### config.mk
export PLATFORM = asap7
export DESIGN_NAME = irq_priority_ctrl
export DESIGN_NICKNAME = d
export VERILOG_FILES = /design/src/rtl/irq_pkg.sv /design/src/rtl/prio_enc_8.sv /design/src/rtl/irq_priority_ctrl.sv
export SDC_FILE = /design/constraint.sdc
export NUM_CORES = 1
export LEC_CHECK = 0
export ABC_AREA = 0
export ABC_CLOCK_PERIOD_IN_PS = 170
export BUFFER_PORTS_ARGS = -buffer_cell BUFx2_ASAP7_75t_R
export CORE_MARGIN = 1
export CORE_UTILIZATION = 25
export CORNER = BC
export CTS_BUF_LIST = BUFx8_ASAP7_75t_R
export CTS_CLUSTER_SIZE = 8
export DETAILED_ROUTE_END_ITERATION = 8
export PLACE_DENSITY = 0.45
export SLEW_MARGIN = 5
export SYNTH_ARGS = -nofsm -noshare
export SYNTH_HDL_FRONTEND = slang
export SYNTH_SLANG_ARGS = --single-unit
### constraint.sdc
# times in ps, capacitances in fF
create_clock -name clk -period 170 [get_ports clk]
set_input_delay 42.5 -clock clk [delete_from_list [all_inputs] [get_ports clk]]
set_output_delay 42.5 -clock clk [all_outputs]
set_load 1 [all_outputs]
### src/rtl/irq_pkg.sv
// rtl/irq_pkg.sv - shared constants and state type for the interrupt priority controller
//
// Purpose : source count, id width and grant FSM state encoding used by
//           irq_priority_ctrl and prio_enc_8.
// Ports   : none (package).
package irq_pkg;

  localparam int N_IRQ = 8;
  localparam int ID_W  = 3;

  typedef enum logic {
    IDLE = 1'b0,
    HOLD = 1'b1
  } state_t;

endpackage

### src/rtl/prio_enc_8.sv
// rtl/prio_enc_8.sv - 8-input fixed-priority encoder, highest index wins
//
// Purpose : combinational selector returning the binary index of the
//           highest set request bit.
// Ports   : i_req [7:0]  request vector
//           o_id  [2:0]  index of highest set bit (0 when none set)
//           o_any        at least one request bit set
module prio_enc_8
  import irq_pkg::*;
(
  input  logic [N_IRQ-1:0] i_req,
  output logic [ID_W-1:0]  o_id,
  output logic             o_any
);

  // Ascending scan so the last (highest) set bit overwrites lower ones.
  always_comb begin
    o_id  = '0;
    o_any = |i_req;
    for (int i = 0; i < N_IRQ; i++) begin
      if (i_req[i]) begin
        o_id = ID_W'(i);
      end
    end
  end

endmodule

### src/rtl/irq_priority_ctrl.sv
// rtl/irq_priority_ctrl.sv - 8-source interrupt capture and fixed-priority grant controller
//
// Purpose : captures request events (edge or level), holds them as pending,
//           grants the highest unmasked pending source through a
//           valid/ready handshake, and flags requests that arrive while
//           their source is already pending.
// Ports   : clk              clock, rising edge
//           rst              asynchronous active-high reset
//           irq_in    [7:0]  raw request lines, 7 = highest priority
//           mask      [7:0]  1 blocks selection, not capture
//           out_ready        downstream accepts out_id
//           clr_lost         pulse clearing the lost flags
//           out_valid        out_id carries a granted source
//           out_id    [2:0]  granted source index
//           pending   [7:0]  captured, not-yet-granted requests
//           lost      [7:0]  sticky per-source overrun flags
module irq_priority_ctrl
  import irq_pkg::*;
#(
  parameter bit EDGE_MODE = 1'b1
) (
  input  logic             clk,
  input  logic             rst,
  input  logic [N_IRQ-1:0] irq_in,
  input  logic [N_IRQ-1:0] mask,
  input  logic             out_ready,
  input  logic             clr_lost,
  output logic             out_valid,
  output logic [ID_W-1:0]  out_id,
  output logic [N_IRQ-1:0] pending,
  output logic [N_IRQ-1:0] lost
);

  state_t            r_state;
  state_t            w_state_nxt;
  logic [N_IRQ-1:0]  r_irq_q;
  logic [N_IRQ-1:0]  r_pending;
  logic [N_IRQ-1:0]  r_lost;
  logic [ID_W-1:0]   r_out_id;

  logic [N_IRQ-1:0]  w_evt;
  logic [N_IRQ-1:0]  w_eligible;
  logic [N_IRQ-1:0]  w_clr;
  logic [N_IRQ-1:0]  w_lost_set;
  logic [ID_W-1:0]   w_sel_id;
  logic              w_sel_any;
  logic              w_load;
  logic              w_grant;

  assign w_evt      = EDGE_MODE ? (irq_in & ~r_irq_q) : irq_in;
  assign w_eligible = r_pending & ~mask;

  prio_enc_8 u_prio_enc (
    .i_req (w_eligible),
    .o_id  (w_sel_id),
    .o_any (w_sel_any)
  );

  // A new id may be loaded whenever the output slot is empty or being
  // consumed this cycle; this gives one grant per cycle under out_ready=1.
  always_comb begin
    w_state_nxt = r_state;
    w_grant     = 1'b0;
    w_load      = (r_state == IDLE) || out_ready;
    if (w_load) begin
      if (w_sel_any) begin
        w_state_nxt = HOLD;
        w_grant     = 1'b1;
      end else begin
        w_state_nxt = IDLE;
      end
    end
  end

  assign w_clr = w_grant ? (N_IRQ'(1) << w_sel_id) : '0;

  // A loss is only an event landing on a bit that stays pending; if the
  // same bit is being granted this cycle the event simply re-arms it.
  assign w_lost_set = w_evt & r_pending & ~w_clr;

  always_ff @(posedge clk or posedge rst) begin
    if (rst) begin
      r_state <= IDLE;
    end else begin
      r_state <= w_state_nxt;
    end
  end

  always_ff @(posedge clk or posedge rst) begin
    if (rst) begin
      r_irq_q   <= '0;
      r_pending <= '0;
      r_lost    <= '0;
      r_out_id  <= '0;
    end else begin
      r_irq_q   <= irq_in;
      // Set after clear: a same-cycle event survives the grant.
      r_pending <= (r_pending & ~w_clr) | w_evt;
      r_lost    <= (clr_lost ? '0 : r_lost) | w_lost_set;
      if (w_grant) begin
        r_out_id <= w_sel_id;
      end
    end
  end

  assign out_valid = (r_state == HOLD);
  assign out_id    = r_out_id;
  assign pending   = r_pending;
  assign lost      = r_lost;

endmodule

==> results.sh, run 1 <==
export IMPL_cts_buffers=3
export IMPL_synthDistinctLibCells=21
export IMPL_min_period_ps=165
export IMPL_critPathKind="flip-flop to flip-flop"
export IMPL_r2r_setup_slack_ps=5
export IMPL_drc=0
export IMPL_synth_comb_area_leader="compound AO/OA/AOI/OAI gates"
export IMPL_synth_seq_cells=28
export IMPL_hold_violations=0
export IMPL_fin_skew_ps=2.24
export IMPL_holdPathEnd="r_irq_q[0]$_DFF_PP0_"
export IMPL_cpPeakStageDelay_ps=46
export IMPL_diodes=0
export IMPL_core_um2=70.5
export IMPL_m3_length_um=199
export IMPL_r2r_end="lost[2]$_DFF_PP0_"
export IMPL_synth_top_cells_by_count="DFFASRHQNx1, INVx1, NAND2x1"
export IMPL_syn_cell_area_um2=18.0
export IMPL_cp_start_kind="flip-flop"
export IMPL_cap_violations=0
export IMPL_finalMaxSlewViolations=0
export IMPL_clk_latency_ps=36
export IMPL_start_util=0.255
export IMPL_io_pins=40
export IMPL_fin_setup_tns_ps=0
export IMPL_clock_fmax_ghz=6.06
export IMPL_critPathSlowestCell="DFFASRHQNx1"
export IMPL_worstMarginPinSlew_ps=64.9
export IMPL_crit_fanout=3
export IMPL_p_leak_uw=0.0112
export IMPL_place_congestion=0.487
export IMPL_clock_path_buffers=2
export IMPL_ys_seq_area_frac=0.590
export IMPL_drt_iter0_drc=15
export IMPL_nets=215
export IMPL_yosysTopAreaCellShare=0.590
export IMPL_grt_overflow=0
export IMPL_die_w_um=10.5
export IMPL_drive_above_1_share=0.358
export IMPL_setup_viol_count_final=0
export IMPL_hp_start="irq_in[0]"
export IMPL_synth_cells=113
export IMPL_ir_worst_vdd_mv=5.10
export IMPL_synth_warnings=1
export IMPL_grt_first_pass_wirelength_um=611
export IMPL_reg2reg_from="pending[6]$_DFF_PP0_"
export IMPL_wl_per_cell_um=1.46
export IMPL_routed_wl_um=373
export IMPL_dp_hpwl_um=310
export IMPL_area_growth_pct=40.8
export IMPL_via_count=1301
export IMPL_fin_total_pwr_uw=574
export IMPL_dieArea_um2=110
export IMPL_ys_flop_type="DFFASRHQNx1"
export IMPL_avgViaCountPerCell=5.10
export IMPL_powerDensity_nw_per_um2=22700
export IMPL_synth_avg_cell_area_um2=0.159
export IMPL_clockRootBuffer="BUFx8"
export IMPL_synth_top_area_cell="DFFASRHQNx1"
export IMPL_m4WireLength_um=19
export IMPL_critical_path_required_ps=192
export IMPL_synth_compound_area_frac=0.237
export IMPL_register_area_um2=10.6
export IMPL_rsz0062_at_grt="false"
export IMPL_multiInputGateArea_um2=6.12
export IMPL_ant_nets=0
export IMPL_grt_pass1_vias=1390
export IMPL_cts_tree="built"
export IMPL_fp_dieH_um=10.5
export IMPL_worstPathCellList="OR2x2 -> OA21x2 -> AOI221x1 -> AND2x2 -> OAI22x1"
export IMPL_num_fill_cells=371
export IMPL_async_flop_share=1.00
export IMPL_synthXorXnorAreaFrac=0
export IMPL_grt_usage=0.0437
export IMPL_h_tree_depth=1
export IMPL_cp_end_kind="flip-flop"
export IMPL_status="completed"
export IMPL_wl_m2_um=126
export IMPL_cts_sinks=28
export IMPL_rows=31
export IMPL_min_path_type="primary input to flip-flop"
export IMPL_crit_arrival_ps=187
export IMPL_synth_area_leaders="DFFASRHQNx1, INVx1, AO32x1, NAND2x1, OAI22x1"
export IMPL_yosys_area_share_simple=0.102
export IMPL_synthAdderAreaFrac=0
export IMPL_min_period_over_period=0.971
export IMPL_firstDrtPassIters=3
export IMPL_port_buffers=39
export IMPL_reg2reg_depth=5
export IMPL_timing_slew_headroom=0.797
export IMPL_holdPathStages=1
export IMPL_grt_max_degree=29
export IMPL_path_clk_slew_ps=15
==> cell families (layout without fill, tap and decap cells) <==
kind of cell | count (synthesis) | after routing
and+or+nand+nor | 21 | 21
AOI/OAI and AO/OA | 35 | 35
buffers and inverters | 28 | 81
other | 1 | 28
DFF | 28 | 28
==> sequential cells by signal, summed over array words and instances, names as in the netlist <==
| register | flops |
|---|---|
| pending | 8 |
| out_valid | 1 |
| r_irq_q | 8 |
| out_id | 3 |
| lost | 8 |
==> placed cells by master (no fill, tap or decap), types with 2 or more instances in the layout <==
cell type	netlist	routed
AND2x2	3	3
AND3x1	2	2
AO21x1	6	6
AO21x2	2	2
AO32x1	7	6
AOI21x1	4	4
BUFx2	0	39
BUFx3	0	11
BUFx8	0	3
DFFASRHQNx1	28	28
INVx1	28	28
NAND2x1	9	9
NOR2x1	3	3
OA21x2	3	3
OA22x2	2	2
OAI22x1	5	5
OR2x2	4	4
TIEHIx1	1	28
==> repair_timing <==
item                                    4_1_cts  5_1_grt
setup buffers                                 0        0
hold buffers                                  0        0
endpoints found under the setup margin        0        2
resized for setup                             0        1
==> layout make-up <==
| class | instances | share of cell area |
|---|---|---|
| Sequential cell | 28 | 0.419 |
| Multi-Input combinational cell | 56 | 0.242 |
| Timing Repair Buffer | 50 | 0.150 |
| Tap cell | 62 | 0.0714 |
| Inverter | 28 | 0.0484 |
| Tie cell | 28 | 0.0484 |
| Clock buffer | 3 | 0.0207 |
==> metal layers <==
| metal | track usage | up-vias | part of all wire |
|---|---|---|---|
| M1 | - | 508 | - |
| M2 | 0.0785 | 697 | 0.34 |
| M3 | 0.0985 | 61 | 0.53 |
| M4 | 0.0110 | 35 | 0.051 |
| M5 | 0.0245 | 0 | 0.075 |
| M6 | 0 | 0 | 0 |
| M7 | 0 | - | 0 |
==> how the worst max path moves through the flow <==
stage | slack, ps | to | depth (start not counted) | from
6_report | 5 | lost[2]$_DFF_PP0_ | 5 | pending[6]$_DFF_PP0_
2_1_floorplan | 0.07 | lost[3]$_DFF_PP0_ | 5 | pending[2]$_DFF_PP0_
4_1_cts | 4 | lost[2]$_DFF_PP0_ | 5 | pending[6]$_DFF_PP0_
3_5_place_dp | -2 | lost[1]$_DFF_PP0_ | 6 | mask[2]
5_1_grt | 0.3 | lost[2]$_DFF_PP0_ | 5 | pending[6]$_DFF_PP0_
3_3_place_gp | -1 | lost[1]$_DFF_PP0_ | 6 | mask[2]
==> where the power goes <==
| group | switching [µW] | internal [µW] | leakage [µW] |
|---|---|---|---|
| combinational | 81.4 | 80.7 | 0.00741 |
| clock | 73.1 | 80.7 | 0.000457 |
| sequential | 17.1 | 241 | 0.00338 |
==> per-stage QoR <==
step           instances  setup slack [ps]   util  hold WS, ps  instance area [µm²]
2_1_floorplan        140            0.0692      -         32.5                 19.2
3_3_place_gp         252             -1.34  0.352         38.6                 24.8
3_5_place_dp         252             -2.08  0.352         39.0                 24.8
4_1_cts              255              4.30  0.359         6.06                 25.3
5_1_grt              255             0.289  0.359         5.08                 25.3
6_report             255              4.87  0.359         6.05                 25.3
==> critical path: cells and delay by family, from the launching register on <==
kind	cells	cell delay, ps
AOI/OAI and AO/OA	3	55
and+or+nand+nor	2	49
DFF	1	46
No activity file was read; power rests on OpenSTA's default activity.
==> run 2: changes to the inputs <==
--- a/config.mk
+++ b/config.mk
@@ -18,4 +18,6 @@
 export SLEW_MARGIN = 5
 export SYNTH_ARGS = -nofsm -noshare
 export SYNTH_HDL_FRONTEND = slang
+export SYNTH_HIERARCHICAL = 1
+export SYNTH_MINIMUM_KEEP_SIZE = 0
 export SYNTH_SLANG_ARGS = --single-unit
==> run 2 against run 1 <==
Effect of this change: the flow now finishes with violations (negative setup slack); sequential share of layout area decreased by 1.4 points; maximum frequency down 17%; setup slack got worse by 34 ps; via count is 5.0% higher; register-to-register slack worse by 34 ps.
==> results.sh, run 2 <==
export IMPL_status="complete, but fails checks"
export IMPL_violations="negative setup slack"
export IMPL_final_common_cell="BUFx2"
export IMPL_grt_max_degree=17
export IMPL_ant_nets=0
export IMPL_fin_setup_tns_ps=-449
export IMPL_yosys_area_share_simple=0.177
export IMPL_ir_worst_vdd_mv=5.97
export IMPL_core_um2=70.5
export IMPL_p_leak_uw=0.0124
export IMPL_hp_start="irq_in[1]"
export IMPL_clk_latency_ps=37
export IMPL_grt_pass1_vias=1376
export IMPL_post_place_cells=263
export IMPL_synth_warnings=33
export IMPL_area_growth_pct=45.3
export IMPL_reg2reg_from="pending[6]$_DFF_PP0_"
export IMPL_drc=0
export IMPL_cpLargestDelayFamily="simple AND/OR/NAND/NOR gates"
export IMPL_r2r_setup_slack_ps=-29
export IMPL_fin_cells=268
export IMPL_clock_path_buffers=2
export IMPL_rsz0062_at_grt="true"
export IMPL_synth_top_cells_by_count="DFFASRHQNx1, INVx1, NOR2x1"
export IMPL_path_clk_slew_ps=16
export IMPL_synth_compound_area_frac=0.158
export IMPL_crit_fanout=5
export IMPL_routed_wl_um=386
export IMPL_diodes=0
export IMPL_grt_first_pass_wirelength_um=629
export IMPL_synthXorXnorAreaFrac=0
export IMPL_critPathSlowestCell="DFFASRHQNx1"
export IMPL_worstMarginPinSlew_ps=35.5
export IMPL_avgViaCountPerCell=5.10
export IMPL_syn_cell_area_um2=18.0
export IMPL_wl_per_cell_um=1.44
export IMPL_drt_iter0_drc=15
export IMPL_start_util=0.255
export IMPL_dp_hpwl_um=323
export IMPL_crit_arrival_ps=221
export IMPL_ys_seq_area_frac=0.589
export IMPL_synth_comb_area_leader="simple AND/OR/NAND/NOR gates"
export IMPL_critPathKind="flip-flop to flip-flop"
export IMPL_hold_violations=0
export IMPL_setup_ws_ps=-28.9
export IMPL_synth_seq_cells=28
export IMPL_cpPeakStageDelay_ps=45
export IMPL_synth_top_area_cell="DFFASRHQNx1"
export IMPL_cp_start_kind="flip-flop"
export IMPL_powerDensity_nw_per_um2=28200
export IMPL_crit_buf_inv=1
export IMPL_fin_skew_ps=3.00
export IMPL_port_buffers=39
export IMPL_place_congestion=0.500
export IMPL_synthDistinctLibCells=20
export IMPL_nets=227
export IMPL_firstDrtPassIters=4
export IMPL_finalMaxSlewViolations=0
export IMPL_fp_dieH_um=10.5
export IMPL_clockRootBuffer="BUFx8"
export IMPL_grt_usage=0.0445
export IMPL_die_w_um=10.5
export IMPL_cts_sinks=28
export IMPL_synth_cells=119
export IMPL_synth_avg_cell_area_um2=0.151
export IMPL_async_flop_share=1.00
export IMPL_grt_overflow=0
export IMPL_dieArea_um2=110
export IMPL_timing_slew_headroom=0.889
export IMPL_ys_flop_type="DFFASRHQNx1"
export IMPL_clock_fmax_ghz=5.03
export IMPL_cts_tree="built"
export IMPL_rows=31
export IMPL_setup_viol_count_final=19
export IMPL_yosysTopAreaCellShare=0.589
export IMPL_cts_buffers=3
export IMPL_worstPathCellList="NOR2x1 -> OR4x2 -> OR5x1 -> BUFx3 -> OAI21x1 -> OR4x1 -> AO32x1"
export IMPL_cap_violations=0
export IMPL_via_count=1366
export IMPL_holdWs_ps=3.74
export IMPL_min_period_over_period=1.17
export IMPL_synth_area_leaders="DFFASRHQNx1, INVx1, NOR2x1, AO21x1, NAND2x1"
export IMPL_io_pins=40
export IMPL_h_tree_depth=1
export IMPL_min_period_ps=199
export IMPL_final_cell_mix="BUFx2, DFFASRHQNx1, TIEHIx1"
export IMPL_crit_start="pending[6]$_DFF_PP0_"
export IMPL_min_path_type="primary input to flip-flop"
export IMPL_cp_end_kind="flip-flop"
export IMPL_synthAdderAreaFrac=0
export IMPL_critical_path_required_ps=192
export IMPL_drive_above_1_share=0.393
-- run 2: where the power goes --
part / internal [µW] / switching (µW) / leakage (µW) / total [µW]
Sequential: 271 / 22.4 / 0.00339 / 293
Combinational: 147 / 134 / 0.00855 / 281
Clock: 83.6 / 79.7 / 0.000506 / 163
-- run 2: worst paths after layout --
check / to / cells after the start
max: lost[0]$_DFF_PP0_ / 7
min: r_irq_q[1]$_DFF_PP0_ / 1
max reg2reg: lost[0]$_DFF_PP0_ / 7
min reg2reg: lost[6]$_DFF_PP0_ / 1
max in group asynchronous: out_id[1]$_DFFE_PP0P_ / 3
min in group asynchronous: r_irq_q[0]$_DFF_PP0_ / 3
-- run 2: area by class of cell --
type / instances / area [µm²]
well taps: 62 / 1.81
repair buffers: 57 / 4.53
inverters: 28 / 1.24
tie cells: 28 / 1.22
flip-flops and latches: 28 / 10.6
multi-input cells: 61 / 6.15
clock inverters: 1 / 0.0729
fillers: 381 / 44.3
clock buffers: 3 / 0.525
-- run 2: through the flow --
| step | cell area, µm² | setup WS [ps] | total power (µW) | util |
|---|---|---|---|---|
| floorplan | 19.2 | -52.2 | 453 | - |
| global placement | 25.2 | -35.2 | 573 | 0.358 |
| detailed placement | 25.2 | -36.5 | 574 | 0.358 |
| CTS | 25.9 | -29.3 | 738 | 0.367 |
| global route | 26.2 | -34.3 | 766 | 0.371 |
| finish | 26.2 | -28.9 | 737 | 0.371 |
-- run 2: worst register-to-register path: cells and delay by family, from the launching register on --
kind	cells	stage delay, ps
AND/OR/NAND/NOR	4	95
flip-flops	1	45
buffers and inverters	1	17
AO/OA/AOI/OAI	2	28
-- run 2: timing repair --
action                                  4_1_cts  5_1_grt
endpoints found under the setup margin       19       19
resized for setup                             3        5
setup buffers                                 0        1
pin swaps                                    10        5
hold buffers                                  0        0
-- run 2: kinds of logic (layout without fill, tap and decap cells) --
kind of cell	Yosys count	after routing
simple gates	35	35
buf+inv	29	89
flops	28	28
compound gates	26	26
other cells	1	28
-- run 2: layer usage --
metal,track usage,vias to the layer above,wire [µm]
M7,0,-,0
M6,0,0,0
M5,0.0168,0,17
M4,0.0191,19,32
M3,0.0832,72,177
M2,0.0999,742,158
M1,-,533,-
